==> config.mk <==
export PLATFORM = ihp-sg13g2
export DESIGN_NAME = pe_dot_engine_flat
export DESIGN_NICKNAME = d
export VERILOG_FILES = /design/src/rtl/pe_pkg.sv /design/src/rtl/pe_dot_engine_if.sv /design/src/rtl/pe_vec_rf.sv /design/src/rtl/pe_dot_engine.sv /design/src/flat_wrapper.sv
export SDC_FILE = /design/constraint.sdc
export NUM_CORES = 2
export LEC_CHECK = 0
export BUFFER_PORTS_ARGS = -buffer_cell sg13g2_buf_2
export CORE_UTILIZATION = 55
export DETAILED_ROUTE_END_ITERATION = 6
export PLACE_DENSITY = 0.75
export SETUP_SLACK_MARGIN = 0.02
export SLEW_MARGIN = 20
export SYNTH_ARGS = -nofsm -noshare
export SYNTH_HDL_FRONTEND = slang
export SYNTH_SLANG_ARGS = --single-unit
==> constraint.sdc <==
create_clock -name CLK -period 5.4 [get_ports CLK]
set_input_delay 0.27 -clock CLK [delete_from_list [all_inputs] [get_ports CLK]]
set_output_delay 0.27 -clock CLK [all_outputs]
set_load 0.01 [all_outputs]
==> src/rtl/pe_pkg.sv <==
// Shared types and helpers for the pe_dot_engine dot-product processing element.
package pe_pkg;

  typedef enum logic [1:0] {IDLE, RUN, HOLD} state_e;

  localparam int unsigned DEPTH_DEF = 16;
  localparam int unsigned IDX_W     = $clog2(DEPTH_DEF);
  localparam int unsigned ACC_MAX_W = 128;

  // Clamp value for an acc_w-bit accumulator; neg selects the signed minimum.
  function automatic logic [ACC_MAX_W-1:0] sat_limit(input int unsigned acc_w,
                                                     input bit          is_signed,
                                                     input bit          neg);
    logic [ACC_MAX_W-1:0] mask;
    mask = (ACC_MAX_W'(1) << acc_w) - ACC_MAX_W'(1);
    if (!is_signed) begin
      return mask;
    end
    return neg ? (mask ^ (mask >> 1)) : (mask >> 1);
  endfunction

endpackage

==> src/rtl/pe_dot_engine_if.sv <==
// Load, start and result handshake bundle between the array controller and one lane.
interface pe_dot_engine_if #(
  parameter int unsigned DATA_W = 32,
  parameter int unsigned ACC_W  = 64,
  parameter int unsigned DEPTH  = 16
);
  localparam int unsigned LEN_W = $clog2(DEPTH) + 1;

  logic              LOAD_VALID;
  logic              LOAD_READY;
  logic              LOAD_SEL;
  logic              LOAD_CLR;
  logic [DATA_W-1:0] LOAD_DATA;
  logic [LEN_W-1:0]  LEN;
  logic              ACCUM;
  logic              START;
  logic              BUSY;
  logic              ERR;
  logic              OUT_VALID;
  logic              OUT_READY;
  logic [ACC_W-1:0]  OUT_DATA;
  logic              OVF;

  modport master (
    output LOAD_VALID, LOAD_SEL, LOAD_CLR, LOAD_DATA, LEN, ACCUM, START, OUT_READY,
    input  LOAD_READY, BUSY, ERR, OUT_VALID, OUT_DATA, OVF
  );

  modport slave (
    input  LOAD_VALID, LOAD_SEL, LOAD_CLR, LOAD_DATA, LEN, ACCUM, START, OUT_READY,
    output LOAD_READY, BUSY, ERR, OUT_VALID, OUT_DATA, OVF
  );

endinterface

==> src/rtl/pe_vec_rf.sv <==
// One operand vector: DEPTH x DATA_W storage with a wrapping write pointer and
// a combinational read port. Storage is deliberately not reset.
module pe_vec_rf #(
  parameter int unsigned DATA_W = 32,
  parameter int unsigned DEPTH  = 16
) (
  input  logic                     CLK,
  input  logic                     RST,
  input  logic                     WE,
  input  logic                     CLR,
  input  logic [DATA_W-1:0]        WDATA,
  input  logic [$clog2(DEPTH)-1:0] RADDR,
  output logic [DATA_W-1:0]        RDATA
);
  localparam int unsigned PTR_W = $clog2(DEPTH);

  logic [DATA_W-1:0] mem_q [DEPTH];
  logic [PTR_W-1:0]  wp_q;

  always_ff @(posedge CLK or posedge RST) begin
    if (RST) begin
      wp_q <= '0;
    end else if (CLR) begin
      wp_q <= '0;
    end else if (WE) begin
      wp_q <= wp_q + PTR_W'(1);
    end
  end

  always_ff @(posedge CLK) begin
    if (WE && !CLR) begin
      mem_q[wp_q] <= WDATA;
    end
  end

  assign RDATA = mem_q[RADDR];

endmodule

==> src/rtl/pe_dot_engine.sv <==
// Dot-product processing element: two operand vectors, a run-length-selected MAC
// loop into a wide accumulator, with optional signed and saturating arithmetic.
module pe_dot_engine
  import pe_pkg::*;
#(
  parameter int unsigned DATA_W = 32,
  parameter int unsigned ACC_W  = 64,
  parameter int unsigned DEPTH  = 16,
  parameter bit          SIGNED = 1'b0,
  parameter bit          SAT    = 1'b0
) (
  input logic           CLK,
  input logic           RST,
  pe_dot_engine_if.slave bus
);
  localparam int unsigned PTR_W  = $clog2(DEPTH);
  localparam int unsigned LEN_W  = PTR_W + 1;
  localparam int unsigned PROD_W = 2 * DATA_W;

  localparam logic [ACC_MAX_W-1:0] SAT_HI_FULL = sat_limit(ACC_W, SIGNED, 1'b0);
  localparam logic [ACC_MAX_W-1:0] SAT_LO_FULL = sat_limit(ACC_W, SIGNED, 1'b1);
  localparam logic [ACC_W-1:0]     SAT_HI      = SAT_HI_FULL[ACC_W-1:0];
  localparam logic [ACC_W-1:0]     SAT_LO      = SAT_LO_FULL[ACC_W-1:0];

  state_e            state_q, state_d;
  logic [PTR_W-1:0]  pc_q;
  logic [LEN_W-1:0]  len_q;
  logic [ACC_W-1:0]  acc_q;
  logic              ovf_q;
  logic              sat_q;
  logic              err_q;

  logic              len_ok;
  logic              last;
  logic              start_go;
  logic              start_bad;
  logic              step;
  logic              load_go;
  logic              clr;
  logic              we_a;
  logic              we_b;
  logic [DATA_W-1:0] a_rd;
  logic [DATA_W-1:0] b_rd;
  logic [PROD_W-1:0] prod;
  logic [ACC_W-1:0]  prod_x;
  logic [ACC_W:0]    sum_w;
  logic [ACC_W-1:0]  sum;
  logic [ACC_W-1:0]  lim;
  logic              ovf_now;

  assign len_ok = (bus.LEN != '0) && (bus.LEN <= LEN_W'(DEPTH));
  assign last   = ({1'b0, pc_q} == (len_q - LEN_W'(1)));

  always_comb begin
    state_d   = state_q;
    start_go  = 1'b0;
    start_bad = 1'b0;
    step      = 1'b0;
    unique case (state_q)
      IDLE: begin
        if (bus.START) begin
          if (len_ok) begin
            start_go = 1'b1;
            state_d  = RUN;
          end else begin
            start_bad = 1'b1;
          end
        end
      end
      RUN: begin
        step = 1'b1;
        if (last) begin
          state_d = HOLD;
        end
      end
      HOLD: begin
        if (bus.OUT_READY) begin
          state_d = IDLE;
        end
      end
      default: state_d = IDLE;
    endcase
  end

  // An accepted START takes the same edge as any offered load, so the load loses.
  assign clr     = (state_q == IDLE) && bus.LOAD_CLR && !start_go;
  assign load_go = (state_q == IDLE) && bus.LOAD_VALID && !bus.LOAD_CLR && !start_go;
  assign we_a    = load_go && bus.LOAD_SEL;
  assign we_b    = load_go && !bus.LOAD_SEL;

  pe_vec_rf #(
    .DATA_W (DATA_W),
    .DEPTH  (DEPTH)
  ) u_rf_a (
    .CLK   (CLK),
    .RST   (RST),
    .WE    (we_a),
    .CLR   (clr),
    .WDATA (bus.LOAD_DATA),
    .RADDR (pc_q),
    .RDATA (a_rd)
  );

  pe_vec_rf #(
    .DATA_W (DATA_W),
    .DEPTH  (DEPTH)
  ) u_rf_b (
    .CLK   (CLK),
    .RST   (RST),
    .WE    (we_b),
    .CLR   (clr),
    .WDATA (bus.LOAD_DATA),
    .RADDR (pc_q),
    .RDATA (b_rd)
  );

  always_comb begin
    prod   = '0;
    prod_x = '0;
    if (SIGNED) begin
      prod   = $signed({{DATA_W{a_rd[DATA_W-1]}}, a_rd}) *
               $signed({{DATA_W{b_rd[DATA_W-1]}}, b_rd});
      prod_x = ACC_W'($signed(prod));
    end else begin
      prod   = {{DATA_W{1'b0}}, a_rd} * {{DATA_W{1'b0}}, b_rd};
      prod_x = ACC_W'(prod);
    end
  end

  always_comb begin
    sum_w = {1'b0, acc_q} + {1'b0, prod_x};
    sum   = sum_w[ACC_W-1:0];
    if (SIGNED) begin
      ovf_now = (acc_q[ACC_W-1] == prod_x[ACC_W-1]) && (sum[ACC_W-1] != acc_q[ACC_W-1]);
    end else begin
      ovf_now = sum_w[ACC_W];
    end
    // Signed overflow only happens with matching operand signs, so acc's sign picks the rail.
    lim = (SIGNED && acc_q[ACC_W-1]) ? SAT_LO : SAT_HI;
  end

  always_ff @(posedge CLK or posedge RST) begin
    if (RST) begin
      state_q <= IDLE;
      pc_q    <= '0;
      len_q   <= '0;
      acc_q   <= '0;
      ovf_q   <= 1'b0;
      sat_q   <= 1'b0;
      err_q   <= 1'b0;
    end else begin
      state_q <= state_d;
      err_q   <= start_bad;
      if (start_go) begin
        len_q <= bus.LEN;
        pc_q  <= '0;
        sat_q <= 1'b0;
        if (!bus.ACCUM) begin
          acc_q <= '0;
          ovf_q <= 1'b0;
        end
      end else if (step) begin
        pc_q <= pc_q + PTR_W'(1);
        // Once clamped, the accumulator is frozen until the next START.
        if (!sat_q) begin
          if (ovf_now) begin
            ovf_q <= 1'b1;
            if (SAT) begin
              acc_q <= lim;
              sat_q <= 1'b1;
            end else begin
              acc_q <= sum;
            end
          end else begin
            acc_q <= sum;
          end
        end
      end
    end
  end

  assign bus.LOAD_READY = (state_q == IDLE);
  assign bus.BUSY       = (state_q != IDLE);
  assign bus.ERR        = err_q;
  assign bus.OUT_VALID  = (state_q == HOLD);
  assign bus.OUT_DATA   = acc_q;
  assign bus.OVF        = ovf_q;

endmodule

==> src/flat_wrapper.sv <==
// flat-port wrapper written by rule: the top's interface ports become plain ports
module pe_dot_engine_flat import pe_pkg::*;
#(
  parameter int unsigned DATA_W = 32,
  parameter int unsigned ACC_W  = 64,
  parameter int unsigned DEPTH  = 16,
  parameter bit          SIGNED = 1'b0,
  parameter bit          SAT    = 1'b0
)
  (CLK, RST, bus_LOAD_VALID, bus_LOAD_SEL, bus_LOAD_CLR, bus_LOAD_DATA, bus_LEN, bus_ACCUM, bus_START, bus_OUT_READY, bus_LOAD_READY, bus_BUSY, bus_ERR, bus_OUT_VALID, bus_OUT_DATA, bus_OVF);
  pe_dot_engine_if #(.DATA_W(DATA_W), .ACC_W(ACC_W), .DEPTH(DEPTH)) bus_i ();
  input logic CLK;
  input logic RST;
  input wire logic [$bits(bus_i.LOAD_VALID)-1:0] bus_LOAD_VALID;
  input wire logic [$bits(bus_i.LOAD_SEL)-1:0] bus_LOAD_SEL;
  input wire logic [$bits(bus_i.LOAD_CLR)-1:0] bus_LOAD_CLR;
  input wire logic [$bits(bus_i.LOAD_DATA)-1:0] bus_LOAD_DATA;
  input wire logic [$bits(bus_i.LEN)-1:0] bus_LEN;
  input wire logic [$bits(bus_i.ACCUM)-1:0] bus_ACCUM;
  input wire logic [$bits(bus_i.START)-1:0] bus_START;
  input wire logic [$bits(bus_i.OUT_READY)-1:0] bus_OUT_READY;
  output wire logic [$bits(bus_i.LOAD_READY)-1:0] bus_LOAD_READY;
  output wire logic [$bits(bus_i.BUSY)-1:0] bus_BUSY;
  output wire logic [$bits(bus_i.ERR)-1:0] bus_ERR;
  output wire logic [$bits(bus_i.OUT_VALID)-1:0] bus_OUT_VALID;
  output wire logic [$bits(bus_i.OUT_DATA)-1:0] bus_OUT_DATA;
  output wire logic [$bits(bus_i.OVF)-1:0] bus_OVF;
  assign bus_i.LOAD_VALID = bus_LOAD_VALID;
  assign bus_i.LOAD_SEL = bus_LOAD_SEL;
  assign bus_i.LOAD_CLR = bus_LOAD_CLR;
  assign bus_i.LOAD_DATA = bus_LOAD_DATA;
  assign bus_i.LEN = bus_LEN;
  assign bus_i.ACCUM = bus_ACCUM;
  assign bus_i.START = bus_START;
  assign bus_i.OUT_READY = bus_OUT_READY;
  assign bus_LOAD_READY = bus_i.LOAD_READY;
  assign bus_BUSY = bus_i.BUSY;
  assign bus_ERR = bus_i.ERR;
  assign bus_OUT_VALID = bus_i.OUT_VALID;
  assign bus_OUT_DATA = bus_i.OUT_DATA;
  assign bus_OVF = bus_i.OVF;
  pe_dot_engine #(.DATA_W(DATA_W), .ACC_W(ACC_W), .DEPTH(DEPTH), .SIGNED(SIGNED), .SAT(SAT)) u_core (.CLK(CLK), .RST(RST), .bus(bus_i));
endmodule
==> flow_summary_export.csv <==
group,metric,value,unit
timing,drv_fanout,1,
worst_setup_path,cp.arrival,7140,ps
placed_design,finalWeightedCongestion,0.637,
yosys,synth_common_cells,"xnor2_1, nand2_1, mux2_1",
finish,layout-drive-gt1-share,0.0808,
drt,firstDrtPassIters,5,
timing,min_period_over_period,1.26,
drt,ant_nets,0,
power,cellPowerDensity,231,nW/um2
drt,vias_per_cell,6.86,
power,swShare,0.396,
timing,report.final.hold_viol_count,0,
finish,instances_no_fill,18100,
yosys,netlist_area,194000,um2
worst_hold_path,hold_path.class,"in2reg",
clocking,clockBufferDepth,4,
drt,wl_metal2,286,mm
clocking,cts_sinks,1109,
yosys,ys.flop_type,"dfrbpq_1",
clocking,clk_latency,470,ps
power,p_int,0.0337,W
floorplan,initial_core_util,0.554,
outcome,status,"complete, but fails checks",
worst_setup_path,cp-start-kind,"register",
finish,n_fill_cell,15700,
floorplan,die_width,629,um
power,power_frac_comb,0.612,
power,p_clk_frac,0.153,
drt,highest-signal-layer,"Metal5",
grt,antenna_found_initial,3,
clocking,cts_buffers,188,
floorplan,io_pins,114,
yosys,synth_top_cell_area_share,0.280,
finish,final_area,241000,um2
yosys,ys_seq_area_frac,0.280,
clocking,htree_levels,5,
yosys,ys_warn_count,1,
timing,rsz0062_at_grt,"true",
worst_setup_path,endpoint_kind,"register",
timing,period_minus_slack,6820,ps
worst_setup_path,required,5720,ps
timing,setup_ws,-1420,ps
drt,wl_metal3,244,mm
power,netSwitchingPower,0.0220,W
yosys,yosys.area.top_type,"dfrbpq_1",
floorplan,core-area,350000,um2
timing,slew_headroom,0.462,
finish,syn2layout_area_growth,24.6,%
timing,skew,41.1,ps
floorplan,die_area,395000,um2
drt,vias,124000,
worst_setup_path,worst_path_most_repeated_cell,"o21ai_1",
clocking,cts_tree,"done",
drt,drt_iter0_drc,14600,
grt,first_global_vias,111000,
placed_design,place_ws,-1310,ps
placed_design,port-buffer-count,113,
grt,grt_pass1_wl,933,mm
drt,finalWirelength,673,mm
worst_setup_path,r2r_slack,-1420,ps
power,peakVddDrop,0.0197,V
timing,drv_slew,0,
placed_design,hpwl,480,mm
outcome,violations,"max-fanout violations, negative setup slack",
worst_setup_path,crit_family,"compound AO/OA/AOI/OAI gates",
finish,final_util,0.690,
worst_setup_path,path_class,"reg2reg",
yosys,synth.distinct_cells,46,
worst_setup_path,path_max_fanout,7,
timing,holdWs,148,ps
placed_design,place_area,228000,um2
floorplan,die_h,629,um
grt,grt_start_max_net_pins,17,
power,p_seq_frac,0.235,
grt,overflow,0,
clocking,cts-root-buf,"buf_16",
power,cellLeakagePower,8620,nW
drt,route.metal4.wl,138,mm
yosys,avgSynthCellArea,15.0,um2
timing,setup_violations,47,
floorplan,tap_cells,0,
yosys,netlist_top_cells_area,"dfrbpq_1, xnor2_1, mux2_1, mux4_1, nand2_1",
yosys,synth_most_common_cell,"xnor2_1",
timing,max_freq,147,MHz
clocking,clk_pin_slew,30,ps
timing,max_slew.worst_pin.slew,1350,ps
worst_setup_path,crit_buf_inv,16,
drt,drc,0,
worst_setup_path,slowest_delay,330,ps
finish,layout.nets,18200,
drt,wl_per_cell,37.1,um
worst_setup_path,critPathSlowestCell,"mux4_1",
job,drv_cap,0,
yosys,synthCells,12900,
placed_design,dp_cells,17600,
grt,grtUsageTotal,0.207,
yosys,ys_ff_latch,1109,
floorplan,core.rowCount,156,
layout make-up:
| type | instances | area, um2 | share of cell area |
|---|---|---|---|
| sequential | 1109 | 54300 | 0.225 |
| clock buffer | 200 | 9050 | 0.0375 |
| inverter | 183 | 1010 | 0.00420 |
| multi-input combinational | 9799 | 119000 | 0.492 |
| antenna | 1 | 5.44 | 0.0000225 |
| timing repair buffer | 5821 | 50800 | 0.210 |
| tie | 1024 | 7430 | 0.0308 |
per-stage QoR:
step                TNS, ps  total power (W)
floorplan                 0           0.0340
global placement     -21580           0.0435
detailed placement   -30470           0.0448
CTS                  -24710           0.0539
global route         -49880           0.0579
finish               -39400           0.0557
flip-flops by register name, summed over array words and instances (netlist names), 2 cells and up:
name and flops:
u_core.u_rf_a.wp_q 4, u_core.pc_q 4, u_core.u_rf_b.wp_q 4, u_core.u_rf_a.mem_q 512
u_core.len_q 5, u_core.state_q 2, u_core.bus.OUT_DATA 64, u_core.u_rf_b.mem_q 512
power by group through the flow:
stage / logic (W) / registers (W) / clock network (W)
5_1_grt: 0.0361 / 0.0131 / 0.00868
2_1_floorplan: 0.0212 / 0.0128 / 0
6_report: 0.0341 / 0.0131 / 0.00853
3_5_place_dp: 0.0317 / 0.0131 / 0
4_1_cts: 0.0327 / 0.0130 / 0.00822
3_3_place_gp: 0.0305 / 0.0130 / 0
cells in the final DEF (no fill, tap or decap), drive strengths merged, types with 502 or more instances in the layout:
master,instances
buf,5982
nand2,1412
xnor2,1411
mux2,1123
dfrbpq,1109
tiehi,1024
nor2,903
o21ai,850
a21oi,658
xor2,502
what timing repair did:
item	in CTS	in global routing
endpoints found under the hold margin	120	0
setup buffers	239	125
hold buffers	39	0
endpoints found under the setup margin	39	50
pin swaps	142	150
cloned	0	0
gates resized for setup	146	133
kinds of logic (layout without fill, tap and decap cells):
family                 Yosys count  in the layout  synth area share
AO/OA/AOI/OAI                 2420           2420             0.128
XOR/XNOR                      1913           1913             0.143
buffers and inverters         2017           6204             0.109
flip-flops                    1109           1109             0.280
multiplexers                  1425           1425             0.165
other                            1           1025         0.0000375
AND/OR/NAND/NOR               4041           4041             0.175
metal layers:
metal   GRT usage  up-vias
Metal5   0.000834        -
Metal4     0.0839      557
Metal3      0.275    12700
Metal2      0.496    56800
Metal1          -    54300
worst paths after layout:
check                      cells after the start                  startpoint                    endpoint
setup / recovery                              48              u_core.pc_q[1]     u_core.bus.OUT_DATA[62]
hold / removal                                 2           bus_LOAD_DATA[24]  u_core.u_rf_b.mem_q[0][24]
setup reg to reg                              48              u_core.pc_q[1]     u_core.bus.OUT_DATA[62]
hold reg to reg                                1  u_core.u_rf_a.mem_q[1][30]  u_core.u_rf_a.mem_q[1][30]
max in group asynchronous                      5                         RST       u_core.u_rf_a.wp_q[0]
min in group asynchronous                      2                         RST     u_core.bus.OUT_DATA[61]
No activity file was read; power rests on OpenSTA's default activity.
